### src/rtl/edge_pipeline_sequencer.sv
// Frame sequencer for the edge-detection pipeline: loads a frame, kicks each
// processing stage in turn under a watchdog, then streams result addresses out.
//
// state       | meaning
// ------------+-----------------------------------------------------------
// S_IDLE      | waiting for start_processing
// S_LOAD      | accepting N input pixels into the frame buffer
// S_GAUSS     | gaussian blur stage running
// S_SOBEL     | sobel gradient stage running
// S_STRENGTH  | gradient strength stage running
// S_DIRECTION | gradient direction stage running
// S_HYST      | hysteresis stage running
// S_OUTPUT    | presenting N result addresses downstream
// S_DONE      | single-cycle frame completion
module edge_pipeline_sequencer #(
    parameter int  Image_Width   = 512,
    parameter int  Image_Height  = 512,
    parameter int  Stage_Timeout = 1048576,
    localparam int N             = Image_Width * Image_Height,
    localparam int AW            = (N > 1) ? $clog2(N) : 1
) (
    input  logic          clk,
    input  logic          rstN,
    input  logic          start_processing,
    input  logic          abort,
    input  logic          in_valid,
    output logic          in_ready,
    output logic          wr_en,
    output logic [AW-1:0] wr_addr,
    output logic [4:0]    stage_start,
    input  logic [4:0]    stage_done,
    output logic          out_valid,
    input  logic          out_ready,
    output logic [AW-1:0] rd_addr,
    output logic          busy,
    output logic          frame_done,
    output logic          timeout_err
);

    localparam int TW = (Stage_Timeout > 1) ? $clog2(Stage_Timeout) : 1;

    typedef enum logic [3:0] {
        S_IDLE,
        S_LOAD,
        S_GAUSS,
        S_SOBEL,
        S_STRENGTH,
        S_DIRECTION,
        S_HYST,
        S_OUTPUT,
        S_DONE
    } state_t;

    state_t          state_q;
    state_t          state_d;
    logic [AW-1:0]   pix_q;
    logic [TW-1:0]   wdog_q;
    logic            pix_inc;
    logic            pix_clr;
    logic            err_set;
    logic            err_clr;
    logic [4:0]      cur_stage;
    logic            done_ok;
    logic            wdog_last;
    logic            pix_last;

    function automatic logic [4:0] stage_onehot(input state_t s);
        case (s)
            S_GAUSS:     return 5'b00001;
            S_SOBEL:     return 5'b00010;
            S_STRENGTH:  return 5'b00100;
            S_DIRECTION: return 5'b01000;
            S_HYST:      return 5'b10000;
            default:     return 5'b00000;
        endcase
    endfunction

    assign cur_stage = stage_onehot(state_q);
    // done is only trusted from the second stage cycle, so a level left over
    // from the previous stage cannot skip this one
    assign done_ok   = (|(stage_done & cur_stage)) && (wdog_q != '0);
    assign wdog_last = (wdog_q == TW'(Stage_Timeout - 1));
    assign pix_last  = (pix_q == AW'(N - 1));

    assign in_ready    = (state_q == S_LOAD);
    assign wr_en       = in_valid & in_ready;
    assign wr_addr     = pix_q;
    assign out_valid   = (state_q == S_OUTPUT);
    assign rd_addr     = pix_q;
    assign busy        = (state_q != S_IDLE);
    // an abort landing on the DONE cycle discards the frame, so no pulse
    assign frame_done  = (state_q == S_DONE) & ~abort;

    always_ff @(posedge clk or negedge rstN) begin
        if (!rstN) begin
            state_q <= S_IDLE;
        end else begin
            state_q <= state_d;
        end
    end

    always_comb begin
        state_d = state_q;
        pix_inc = 1'b0;
        pix_clr = 1'b0;
        err_set = 1'b0;
        err_clr = 1'b0;
        case (state_q)
            S_IDLE: begin
                if (start_processing) begin
                    state_d = S_LOAD;
                    pix_clr = 1'b1;
                    err_clr = 1'b1;
                end
            end
            S_LOAD: begin
                if (wr_en) begin
                    if (pix_last) begin
                        state_d = S_GAUSS;
                        pix_clr = 1'b1;
                    end else begin
                        pix_inc = 1'b1;
                    end
                end
            end
            S_GAUSS:     if (done_ok) state_d = S_SOBEL;
            S_SOBEL:     if (done_ok) state_d = S_STRENGTH;
            S_STRENGTH:  if (done_ok) state_d = S_DIRECTION;
            S_DIRECTION: if (done_ok) state_d = S_HYST;
            S_HYST:      if (done_ok) state_d = S_OUTPUT;
            S_OUTPUT: begin
                if (out_ready) begin
                    if (pix_last) begin
                        state_d = S_DONE;
                        pix_clr = 1'b1;
                    end else begin
                        pix_inc = 1'b1;
                    end
                end
            end
            S_DONE:  state_d = S_IDLE;
            default: state_d = S_IDLE;
        endcase

        if ((cur_stage != 5'b00000) && !done_ok && wdog_last) begin
            state_d = S_IDLE;
            err_set = 1'b1;
        end

        if (abort && (state_q != S_IDLE)) begin
            state_d = S_IDLE;
            pix_inc = 1'b0;
            pix_clr = 1'b1;
            err_set = 1'b0;
        end
    end

    always_ff @(posedge clk or negedge rstN) begin
        if (!rstN) begin
            pix_q       <= '0;
            wdog_q      <= '0;
            stage_start <= '0;
            timeout_err <= 1'b0;
        end else begin
            if (pix_clr) begin
                pix_q <= '0;
            end else if (pix_inc) begin
                pix_q <= pix_q + AW'(1);
            end

            // runs only while staying in one stage; any transition restarts it
            if ((state_d == state_q) && (cur_stage != 5'b00000)) begin
                wdog_q <= wdog_q + TW'(1);
            end else begin
                wdog_q <= '0;
            end

            stage_start <= (state_d != state_q) ? stage_onehot(state_d) : 5'b00000;

            if (err_set) begin
                timeout_err <= 1'b1;
            end else if (err_clr) begin
                timeout_err <= 1'b0;
            end
        end
    end

endmodule

### config.mk
export PLATFORM = asap7
export DESIGN_NAME = edge_pipeline_sequencer
export DESIGN_NICKNAME = d
export VERILOG_FILES = /design/src/rtl/edge_pipeline_sequencer.sv
export SDC_FILE = /design/constraint.sdc
export NUM_CORES = 1
export LEC_CHECK = 0
export ABC_AREA = 1
export BUFFER_PORTS_ARGS = -buffer_cell BUFx2_ASAP7_75t_R
export CORE_ASPECT_RATIO = 0.5
export CORE_MARGIN = 1
export CORE_UTILIZATION = 53
export CORNER = BC
export DETAILED_ROUTE_END_ITERATION = 7
export PLACE_DENSITY_LB_ADDON = 0.1
export SLEW_MARGIN = 30
export SYNTH_ARGS = -nofsm -noshare
export SYNTH_HDL_FRONTEND = slang
export SYNTH_SLANG_ARGS = --single-unit
### constraint.sdc
# times in ps, capacitances in fF
create_clock -name clk -period 240 [get_ports clk]
set_input_delay 24 -clock clk [delete_from_list [all_inputs] [get_ports clk]]
set_output_delay 24 -clock clk [all_outputs]
set_load 10 [all_outputs]
# Word-level counts from Yosys, hierarchy flattened
# Index checks and enable logic that the tools add are counted.
# word_totals
regBits	48
latch_bits	0
mem_bits_rw	0
romBits	0
inputBits	11
out_inout_bits	47
word_cells	76
mem_count	0
# op_classes
add_sub_neg	2
n_mul	0
div_mod_pow	0
magnitude_cmp	0
n_eq_ne	17
shifts	0
n_mux	35
bitwise_logic	4
n_reduce_logical	13
# op_table
op	count
$pmux W5 S5	2
$mux W4	12
$mux W18	2
$pmux W4 S8	1
$eq A4 B3 Y1 const B	7
$add A20 B1 Y20 const B	1
$eq A20 B20 Y1 const B	1
$mux W20	1
$reduce_bool A20 Y1	1
$add A18 B1 Y18 const B	1
$eq A18 B18 Y1 const B	1
$eq A4 B2 Y1 const B	4
$mux W1	14
$and A5 B5 Y5	1
$logic_and A1 B1 Y1	5
$mux W5	1
$reduce_bool A5 Y1	1
$reduce_or A5 Y1	1
$eq A4 B1 Y1 const B	1
$eq A4 B4 Y1	1
$eq A4 B4 Y1 const B	1
$logic_not A4 Y1	1
$ne A4 B4 Y1	1
$reduce_bool A2 Y1	2
other kinds (6)	7

# Depth between registers and ports, before layout
# Gate-level depths: netlist of run 1.
# logic_depth
depth_word	13
mapped_depth	15
depth_no_buf	14

# Worst setup path before layout of run 1
# No wires, ideal clock.
# synth_path
path_kind	reg2reg
start	register state_q[2]
end	register pix_q[5] (netlist: rd_addr[5])
setup_time_ps	14.8
t_arrival_ps	285.8
required_ps	225.2
slack_ps	-60.5
path_stages_with_launch	12
n_path_buf	0
synth_period_minus_slack_ps	300.5
path_cell_list	DFFASRHQNx1 > NAND2x1 > NOR2x1 > AND2x4 > NOR2x1 > AND2x4 > INVx3 > NAND2x1 > NOR2x1 > AND2x2 > NOR2x1 > OA21x2
# synth_via
elab_chain_cells	6
elab_cells_between_ends	14
classes_between	eq/ne: 2; mux: 7; bitwise: 1; reduce/logical: 4
# synth_rtl
item	line	source
from (decl)	54	state_t state_q;
from (signal assigned)	98	state_q <= state_d;
$eq A4 B1 Y1 (*)	85	assign in_ready = (state_q == S_LOAD);
net in_ready	27	output logic in_ready,
$and A1 B1 Y1 (*)	86	assign wr_en = in_valid & in_ready;
net wr_en	28	output logic wr_en,
$mux W1	117	if (wr_en) begin
$pmux W1 S3 / $pmux W1 S2 (equally long branches)	108	case (state_q)
$mux W1	150	if (abort && (state_q != S_IDLE)) begin
$mux W18 / $reduce_bool A2 Y1 (equally long branches)	-	
to (signal assigned)	168	pix_q <= pix_q + AW'(1);
to (decl)	56	logic [AW-1:0] pix_q;
# The timed path passes the listed nets; every way through them passes the cells marked *.
# A chain may end at the register's enable or synchronous reset.

# Worst setup path in the final report of run 1
# layout_path
start	register state_q[2]
end	register wdog_q[18]
# layout_via
elab_chain_cells	13
elab_cells_between_ends	35
classes_between	eq/ne: 8; mux: 15; bitwise: 2; reduce/logical: 10
# layout_rtl
item	line	source
branches (longest 11 deep; another with $pmux W4 S8)	-	
$logic_and A1 B1 Y1 (*)	172	if ((state_d == state_q) && (cur_stage != 5'b00000)) begin
$mux W20 (*)	172	
to (signal assigned)	173	wdog_q <= wdog_q + TW'(1);
to (decl)	57	logic [TW-1:0] wdog_q;
# Mark *: on every way between the ends.

==> results.md, run 1 <==
* Status: complete, but fails checks
* Violated checks: setup timing
* Residual DRC at 0
* Synthesized flop and latch total at 48
* Class of the tightest hold or removal check: input pin to asynchronous set/reset pin
* Mapped Cells at 395
* Die Width at 16.0 um
* Leakage power at 0.0456 uW
* Most used cell, CP: NAND3x1
* TritonCTS clock tree: done
* Critical Path RT at 271 ps
* Cell taking the most area after synthesis: DFFASRHQNx1
* Largest net degree at the start of global routing at 49
* Fin. Hold Viols at 0
* Routed length per instance at 1.51 um
* Num CTS Buffers at 5
* Min cycle time layout at 265 ps
* Pwr Total at 1530 uW
* RSZ-0062 raised after global routing: yes
* FF-to-FF End: wdog_q[18]$_DFF_PN0_
* Max Cap Viol at 0
* IO Pins at 58
* Most common cell in the netlist: INVx1
* Core Area at 93.7 um2
* Yosys top cell area share at 35.3%
* CP max-delay cell: DFFASRHQNx1
* Worst Path Arrival at 296 ps
* Fmax at 3780 MHz
* Pwr per Cell Area at 21700 nW/um2
* Vias in the first global route at 3851
* Antenna cells at 0
* Relative slew slack at 42.0%
* ANT nets after route at 0
* First-pass GRT wire length at 1700 um
* Top FF cell, synth: DFFASRHQNx1
* Reg clk slew, reported paths at 19 ps
* Cells along the critical path: BUFx6f, AND2x4, NAND3x1, NAND3x1, OAI21x1, BUFx3, AOI21x1, OAI21x1, NAND3x1, AOI21x1, NAND3x2, BUFx6f, NOR2x2
* Register area share after synthesis at 35.3%
* Dpl hpwl at 793 um
* Die height at 8.98 um
* Clock Skews at 3.54 ps
* Vias per cell at 5.84
* Kind of critical path: flip-flop to flip-flop
* TritonCTS sink count at 48
* FF-to-FF path depth at 13
* GR Util All Layers at 9.29%
* Worst hold margin at 0.150 ps
* PnR worst setup slack at -24.8 ps
* Critical-path maximum fanout at 8
* Std-Cell Rows at 25
* Synthesized area at 51.6 um2
* Element type at the critical path start: flip-flop
* Worst r2r src: state_q[2]$_DFF_PN0_
* Remaining Overflow, GRT at 0
* # port buffers at 57
* Final Setup Violations at 40
* Syn_area_per_cell at 0.131 um2
* Max VDD drop at 0.00787 V
* Synth top area cells: DFFASRHQNx1, NOR2x1, NAND2x1
* Post-synth top cells: INVx1, NOR2x1, DFFASRHQNx1
* Ratio of cells with drive above 1 in the final layout at 46.9%
* Crit. End Element: flip-flop
* GPL Wtd Cong at 0.571
* Die area at 143 um2
* Reg2reg setup slack at -25 ps
* Slew Limit Fails at 0
* Yosys synthesis warning count at 1
* Initial Util at 55.1%
* Vias at 3821
* Synth async-reset ratio at 100%
* Root Buffer: BUFx4
* Max incr delay on CP at 55 ps
* Fin nets at 615
* Area Growth Syn to Fin at 36.7%
* DR pass1 iterations at 3
* H-tree depth at 2
* Actual slew at the worst max-slew pin at 185 ps
* Final worst-path cycle share at 110%
* Clock Latency Late Sink at 44 ps
* Final core occ at 75.3%
* Setup total negative slack at -692 ps
* Worst-case clock buffer depth at 2
* Post-Place Worst Slack at -22.7 ps
* Final WL at 988 um
* Synth cell types at 35
* Iteration-0 DRC count of the detailed router at 40
-- cell families after synthesis --
| family | synth area share, % |
|---|---|
| AO/OA/AOI/OAI | 10.7 |
| other | 0.0847 |
| flip-flops | 35.3 |
| XOR/XNOR | 5.28 |
| AND/OR/NAND/NOR | 37.3 |
| buffers and inverters | 11.4 |
-- sequential cells by signal (all words and copies together) (netlist names) --
signal,cells
wdog_q,20
rd_addr,18
stage_start,5
state_q,4
timeout_err,1
-- where the power goes --
part           leakage [uW]  total [uW]  switching, uW  internal [uW]
logic                0.0402        1130            660            471
registers           0.00487         247           21.3            225
clock network      0.000478         154           98.7           54.9
total                0.0456        1530            780            751
-- worst max-delay path by stage --
stage | startpoint | to | cells past startpoint
global placement | wdog_q[9]$_DFF_PN0_ | wdog_q[16]$_DFF_PN0_ | 14
CTS | state_q[1]$_DFF_PN0_ | wdog_q[18]$_DFF_PN0_ | 14
detailed placement | state_q[2]$_DFF_PN0_ | wdog_q[4]$_DFF_PN0_ | 14
floorplan | state_q[2]$_DFF_PN0_ | wdog_q[0]$_DFF_PN0_ | 13
finish | state_q[2]$_DFF_PN0_ | wdog_q[18]$_DFF_PN0_ | 13
global route | state_q[1]$_DFF_PN0_ | wdog_q[16]$_DFF_PN0_ | 14
-- area by class of cell --
class / count / area (um2)
Inverter: 73 / 3.59
Fill cell: 498 / 23.1
Tie cell: 48 / 2.10
Timing Repair Buffer: 179 / 15.8
Tap cell: 50 / 1.46
Clock buffer: 5 / 0.510
Multi-Input combinational cell: 249 / 28.8
Sequential cell: 48 / 18.2
Clock inverter: 2 / 0.146
-- per-stage QoR --
| stage | cells | area, um2 |
|---|---|---|
| after floorplan | 442 | 54.7 |
| after global placement | 627 | 67.3 |
| after detailed placement | 627 | 67.3 |
| after CTS | 652 | 70.2 |
| after global routing | 654 | 70.6 |
| final | 654 | 70.6 |
-- timing repair --
action / in CTS / in global routing
setup buffers: 18 / 6
pin swaps: 24 / 24
gates resized for setup: 18 / 4
setup endpoints to repair: 41 / 44
hold buffers: 0 / 0
gates cloned: 1 / 0
-- routing by layer --
metal | track usage [%] | wire [um] | share of wire, %
M2 | 20.4 | 368 | 37
M3 | 19.7 | 496 | 50
M4 | 3.37 | 102 | 10
M5 | 1.30 | 21 | 2.1
M6 | 0 | 0 | 0
M7 | 0 | 0 | 0
-- cell usage in the layout (no fill, tap or decap), types with 2 or more instances in the layout --
cell         count
NAND3x1          9
OR4x2            2
NOR3x1           9
BUFx2           56
NAND2x2         13
NAND2x1         33
INVx4            3
INVx3            3
XNOR2x2          5
OA211x2          3
OA21x2           6
AO21x1          10
TIEHIx1         48
OR2x2            2
BUFx6f          16
INVx1           62
XOR2x2          12
OAI21x1         11
NOR2x2          29
AND2x2           4
AND4x1           2
BUFx3          107
AND2x4           6
INVx2            5
AND3x4           2
AOI21x1         19
NOR2x1          45
AND3x1          22
BUFx4            5
DFFASRHQNx1     48
-- critical path, delay by kind of cell, from the launching register on --
kind | cells | cell delay, ps
DFF | 1 | 55
AOI/OAI and AO/OA | 4 | 56
buffers and inverters | 3 | 61
and+or+nand+nor | 6 | 75
(Power assumes the default switching activity.)
==> inputs of run 2 (changes only) <==
- CAP_MARGIN: unset -> 20
- MAX_ROUTING_LAYER: unset -> M5
==> results.md, run 2 (synthesis results as in run 1) <==
* Register area at 18.2 um2 (unchanged)
* Min cycle time layout at 268 ps (+2.97 ps)
* Most frequent cells in the layout: BUFx3, INVx1, BUFx2
* IO Pins at 58 (unchanged)
* Critical Path RT at 279 ps (+8 ps)
* Fillers at 494 (-0.80%)
* Buf/Inv on CP at 3 (unchanged)
* Vias per cell at 5.84 (about the same)
* M4 Use GR at 2.73% (-0.65 points)
* Clock Skews at 2.97 ps (-0.568 ps)
* Die Width at 16.0 um (unchanged)
* GRT Max-Usage Layer: M2
* Most used cell, CP: AOI21x1
* Root Buffer: BUFx4
* Final WL at 1010 um (+1.8%)
* Relative slew slack at 47.5% (+5.4 points)
* Core Area at 93.7 um2 (unchanged)
* Die area at 143 um2 (unchanged)
* Commonest non-fill, non-tap cell in the layout: BUFx3
* Crit. End Element: flip-flop
* ANT nets after route at 0 (unchanged)
* DR pass1 iterations at 3 (unchanged)
* M2 Use GR at 21.0% (+0.55 points)
* Max incr delay on CP at 54 ps (about the same)
* Critical-path maximum fanout at 8 (unchanged)
* Max Cap Viol at 0 (unchanged)
* TritonCTS sink count at 48 (unchanged)
* Std-Cell Rows at 25 (unchanged)
* Initial Util at 55.1% (unchanged)
* RSZ-0062 raised after global routing: yes
* Final worst-path cycle share at 112% (+1.2 points)
* Routed length per instance at 1.53 um (+1.2%)
* Multi-input logic area at 29.3 um2 (+1.8%)
* Fin. Hold Viols at 0 (unchanged)
* Element type at the critical path start: flip-flop
* Clock Latency Late Sink at 44 ps (about the same)
* PnR worst setup slack at -27.7 ps (-2.97 ps)
* Dpl cells at 628 (+0.16%)
* Slew Limit Fails at 0 (unchanged)
* # port buffers at 57 (unchanged)
* Largest net degree at the start of global routing at 49 (unchanged)
* Violated checks: setup timing
* Class of the tightest hold or removal check: input pin to asynchronous set/reset pin
* Largest register FFs at 20 (unchanged)
* Residual DRC at 0 (unchanged)
* Remaining Overflow, GRT at 0 (unchanged)
* Dpl hpwl at 804 um (+1.3%)
* Fmax at 3730 MHz (-1.1%)
* Iteration-0 DRC count of the detailed router at 32 (-20%)
* Status: complete, but fails checks
* Pwr per Cell Area at 21700 nW/um2 (about the same)
* Final Setup Violations at 37 (-7.5%)
* CP max-delay cell: DFFASRHQNx1
* Most flops, register: wdog_q
* Worst-case clock buffer depth at 2 (unchanged)
* Fin nets at 618 (+0.49%)
* Vias at 3841 (+0.52%)
* Die height at 8.98 um (unchanged)
* TritonCTS clock tree: done
* Antenna cells at 0 (unchanged)
* Final core occ at 76.2% (+0.92 points)
* Area Growth Syn to Fin at 38.4%
* Leakage power at 0.0464 uW (+1.7%)
* Max VDD drop at 0.00732 V (-7.0%)
* Post-route insts no fill at 658 (+0.61%)
* Kind of critical path: flip-flop to flip-flop
* Crit-path leading delay family: simple AND/OR/NAND/NOR gates
* GPL Wtd Cong at 0.598 (+4.7%)
* Reg clk slew, reported paths at 19 ps (about the same)
* Post-cts hold buffer count at 0 (unchanged)
* Vias in the first global route at 3731 (-3.1%)
* Post-Place Worst Slack at -25.7 ps (-3.03 ps)
* Ratio of cells with drive above 1 in the final layout at 48.2% (+1.3 points)
* Num CTS Buffers at 5 (unchanged)
* Actual slew at the worst max-slew pin at 168 ps (-17.4 ps)
* GRT M3 Usage at 18.5% (-1.3 points)
* H-tree depth at 2 (unchanged)
* Cells along the critical path: INVx4, NAND2x2, INVx3, OAI21x1, NAND3x1, AOI21x1, AOI21x1, OAI21x1, NAND2x1, AOI21x1, NAND3x2, BUFx6f, NOR2x2
* Worst Path Arrival at 307 ps (+11 ps)
* First-pass GRT wire length at 1650 um (-3.0%)
* GR Util All Layers at 11.8% (+2.5 points)
* Worst hold margin at 6.36 ps (+6.21 ps)
* Pwr Total at 1550 uW (+1.3%)
run 2: final cells by class:
type / count / share of cell area [%]
clock buffer: 8 / 1.16
multi-input combinational: 249 / 41.0
timing repair buffer: 182 / 22.4
tap: 50 / 2.04
tie: 48 / 2.94
sequential: 48 / 25.5
inverter: 73 / 4.98
run 2: power breakdown:
| group | leakage, uW | total, uW | switching (uW) | internal [uW] |
|---|---|---|---|---|
| combinational | 0.0409 | 1130 | 667 | 465 |
| clock | 0.000620 | 172 | 92.7 | 79.5 |
| sequential | 0.00487 | 247 | 21.3 | 226 |
run 2: layer usage:
metal	wire length (um)	part of all wire, %
M2	408	41
M3	491	49
M4	82	8.2
M5	24	2.4
M6	0	0
M7	0	0
run 2: path summary, 6_finish.rpt:
path | startpoint | end | slack, ps | depth (start not counted)
min | rstN | stage_start[3]$_DFF_PN0_ | 6 | 1
max in group asynchronous | rstN | rd_addr[3]$_DFFE_PN0P_ | 197 | 1
max reg2reg | state_q[2]$_DFF_PN0_ | wdog_q[19]$_DFF_PN0_ | -28 | 13
min reg2reg | timeout_err$_DFFE_PN0P_ | timeout_err$_DFFE_PN0P_ | 49 | 2
min in group clk | abort | timeout_err$_DFFE_PN0P_ | 21 | 4
max | state_q[2]$_DFF_PN0_ | wdog_q[19]$_DFF_PN0_ | -28 | 13
run 2: worst register-to-register path: stages (launching register included):
cell         delay [ps]
DFFASRHQNx1          54
INVx4                12
NAND2x2              14
INVx3                13
OAI21x1              16
NAND3x1              23
AOI21x1              12
AOI21x1              21
OAI21x1              17
NAND2x1              14
AOI21x1              12
NAND3x2              20
BUFx6f               22
NOR2x2               15
run 2: through the flow:
step	cell area [um2]	setup TNS, ps
floorplan	54.7	-852
global placement	67.4	-527
detailed placement	67.4	-623
CTS	70.1	-582
global route	71.4	-991
finish	71.4	-670
run 2: what timing repair did:
item                                    4_1_cts  5_1_grt
setup buffers                                14       10
endpoints found under the setup margin       39       43
pin swaps                                    16       22
hold endpoints to repair                      0        0
gates resized for setup                      14       13
==> inputs of run 3 (changes only) <==
- CELL_PAD_IN_SITES_DETAIL_PLACEMENT: unset -> 0
- CELL_PAD_IN_SITES_GLOBAL_PLACEMENT: unset -> 1
- CORE_UTILIZATION: 53 -> 42
- CTS_CLUSTER_DIAMETER: unset -> 5
==> results.md, run 3 (synthesis results as in run 1) <==
* TritonCTS clock tree: done
* Fin. Hold Viols at 2 (+2)
* Final worst-path cycle share at 109% (-2.3 points)
* Vias in the first global route at 3673 (-1.6%)
* Final core occ at 60.2% (-16 points)
* Die height at 9.84 um (+9.6%)
* Element type at the critical path start: flip-flop
* Class of the tightest hold or removal check: input pin to asynchronous set/reset pin
* Die area at 174 um2 (+21%)
* IO Pins at 58 (unchanged)
* Worst hold margin at -0.341 ps (-6.70 ps)
* Status: complete, but fails checks
* Fmax at 3810 MHz (+2.1%)
* GR Util All Layers at 9.27% (-2.5 points)
* Antenna cells at 0 (unchanged)
* Setup total negative slack at -536 ps (+135 ps)
* Routed length per instance at 1.49 um (-2.5%)
* Register area at 18.2 um2 (unchanged)
* Clock Latency Late Sink at 45 ps (about the same)
* GPL Wtd Cong at 0.570 (-4.7%)
* RSZ-0062 raised after global routing: yes
* Crit. End Element: flip-flop
* # port buffers at 57 (unchanged)
* Worst-case clock buffer depth at 2 (unchanged)
* First-pass GRT wire length at 1640 um (-0.67%)
* Max VDD drop at 0.00562 V (-23%)
* Slew Limit Fails at 0 (unchanged)
* Leakage power at 0.0460 uW (-0.70%)
* Critical-path maximum fanout at 6 (-2)
* Ratio of cells with drive above 1 in the final layout at 46.8% (-1.4 points)
* Die Width at 17.7 um (+11%)
* Reg clk slew, reported paths at 22 ps (+3 ps)
* Residual DRC at 0 (unchanged)
* Largest register FFs at 20 (unchanged)
* Vias at 3793 (-1.2%)
* Fillers at 716 (+45%)
* Kind of critical path: flip-flop to flip-flop
* Final Setup Violations at 39 (+5.4%)
* Iteration-0 DRC count of the detailed router at 49 (+53%)
* ANT nets after route at 0 (unchanged)
* Pwr per Cell Area at 22000 nW/um2 (+1.2%)
* DR pass1 iterations at 2 (-1)
* Num CTS Buffers at 5 (unchanged)
* Worst Path Arrival at 294 ps (-13 ps)
* Remaining Overflow, GRT at 0 (unchanged)
* Vias per cell at 5.74 (-1.7%)
* PnR worst setup slack at -22.3 ps (+5.45 ps)
* Largest net degree at the start of global routing at 49 (unchanged)
* TritonCTS sink count at 48 (unchanged)
* Post-cts hold buffer count at 0 (unchanged)
* Fin nets at 615 (-0.49%)
* Clock Skews at 3.73 ps (+0.756 ps)
* Final WL at 985 um (-2.1%)
* Post-Place Worst Slack at -21.1 ps (+4.64 ps)
* Actual slew at the worst max-slew pin at 184 ps (+15.6 ps)
* Multi-input logic area at 28.8 um2 (-1.7%)
* Relative slew slack at 42.6% (-4.9 points)
* Max Cap Viol at 0 (unchanged)
* Violated checks: hold timing, setup timing
* H-tree depth at 2 (unchanged)
* Critical Path RT at 271 ps (-8 ps)
* Most frequent cells in the layout: BUFx3, INVx1, BUFx2
* Min cycle time layout at 262 ps (-5.45 ps)
* Core Area at 118 um2 (+26%)
* Root Buffer: BUFx4
* Most flops, register: wdog_q
* Commonest non-fill, non-tap cell in the layout: BUFx3
* Area Growth Syn to Fin at 37.6%
* Dpl hpwl at 811 um (+0.87%)
* Std-Cell Rows at 28 (+12%)
* Initial Util at 43.7% (-11 points)
[run 3: metal layers]
layer	wire (um)	global-route usage, %	vias up	share of wire [%]
M1	-	-	1567	-
M2	407	15.6	2058	41
M3	500	15.3	125	51
M4	47	1.94	43	4.8
M5	29	1.67	0	2.9
M6	0	-	0	0
M7	0	-	-	0
[run 3: layout make-up]
class / instances / share of cell area, %
clock inverter: 2 / 0.226
tie: 48 / 2.96
inverter: 73 / 5.05
multi-input combinational: 249 / 40.6
timing repair buffer: 179 / 22.2
tap: 56 / 2.30
sequential: 48 / 25.6
clock buffer: 6 / 1.05
[run 3: critical path: stages, from the launching register on]
cell,delay [ps]
DFFASRHQNx1,45
BUFx6f,17
INVx8,7
NAND2x2,13
NOR2x2,12
NAND2x2,9
NAND3x1,8
OAI21x1,21
NAND2x1,11
OAI21x1,16
BUFx6f,16
OAI21x1,8
AOI21x1,15
NAND3x2,14
BUFx6f,21
NOR2x2,7
[run 3: where the power goes]
group | internal [uW] | total [uW] | switching [uW]
combinational | 467 | 1130 | 664
clock | 83.3 | 188 | 105
sequential | 225 | 243 | 17.5
[run 3: metrics by stage]
step	std cells	area, um2	hold slack, ps	total power, uW
global route	661	71.0	5.35	1610
detailed placement	638	67.9	49.0	1300
floorplan	442	54.7	7.10	1010
global placement	638	67.9	48.9	1300
CTS	657	70.4	9.89	1540
finish	661	71.0	-0.341	1560
[run 3: what timing repair did]
action | CTS | global route
setup buffers | 11 | 4
pin swaps | 17 | 12
resized for setup | 15 | 10
endpoints found under the setup margin | 41 | 43
[run 3: worst paths after layout]
| kind | startpoint | endpoint | slack (ps) | cells past startpoint |
|---|---|---|---|---|
| max | state_q[0]$_DFF_PN0_ | wdog_q[14]$_DFF_PN0_ | -22 | 15 |
| min | rstN | rd_addr[17]$_DFFE_PN0P_ | -0.3 | 1 |
| max reg2reg | state_q[0]$_DFF_PN0_ | wdog_q[14]$_DFF_PN0_ | -22 | 15 |
| min reg2reg | timeout_err$_DFFE_PN0P_ | timeout_err$_DFFE_PN0P_ | 48 | 2 |
| max in group asynchronous | rstN | wdog_q[14]$_DFF_PN0_ | 192 | 1 |
| min in group clk | in_valid | state_q[0]$_DFF_PN0_ | 16 | 5 |
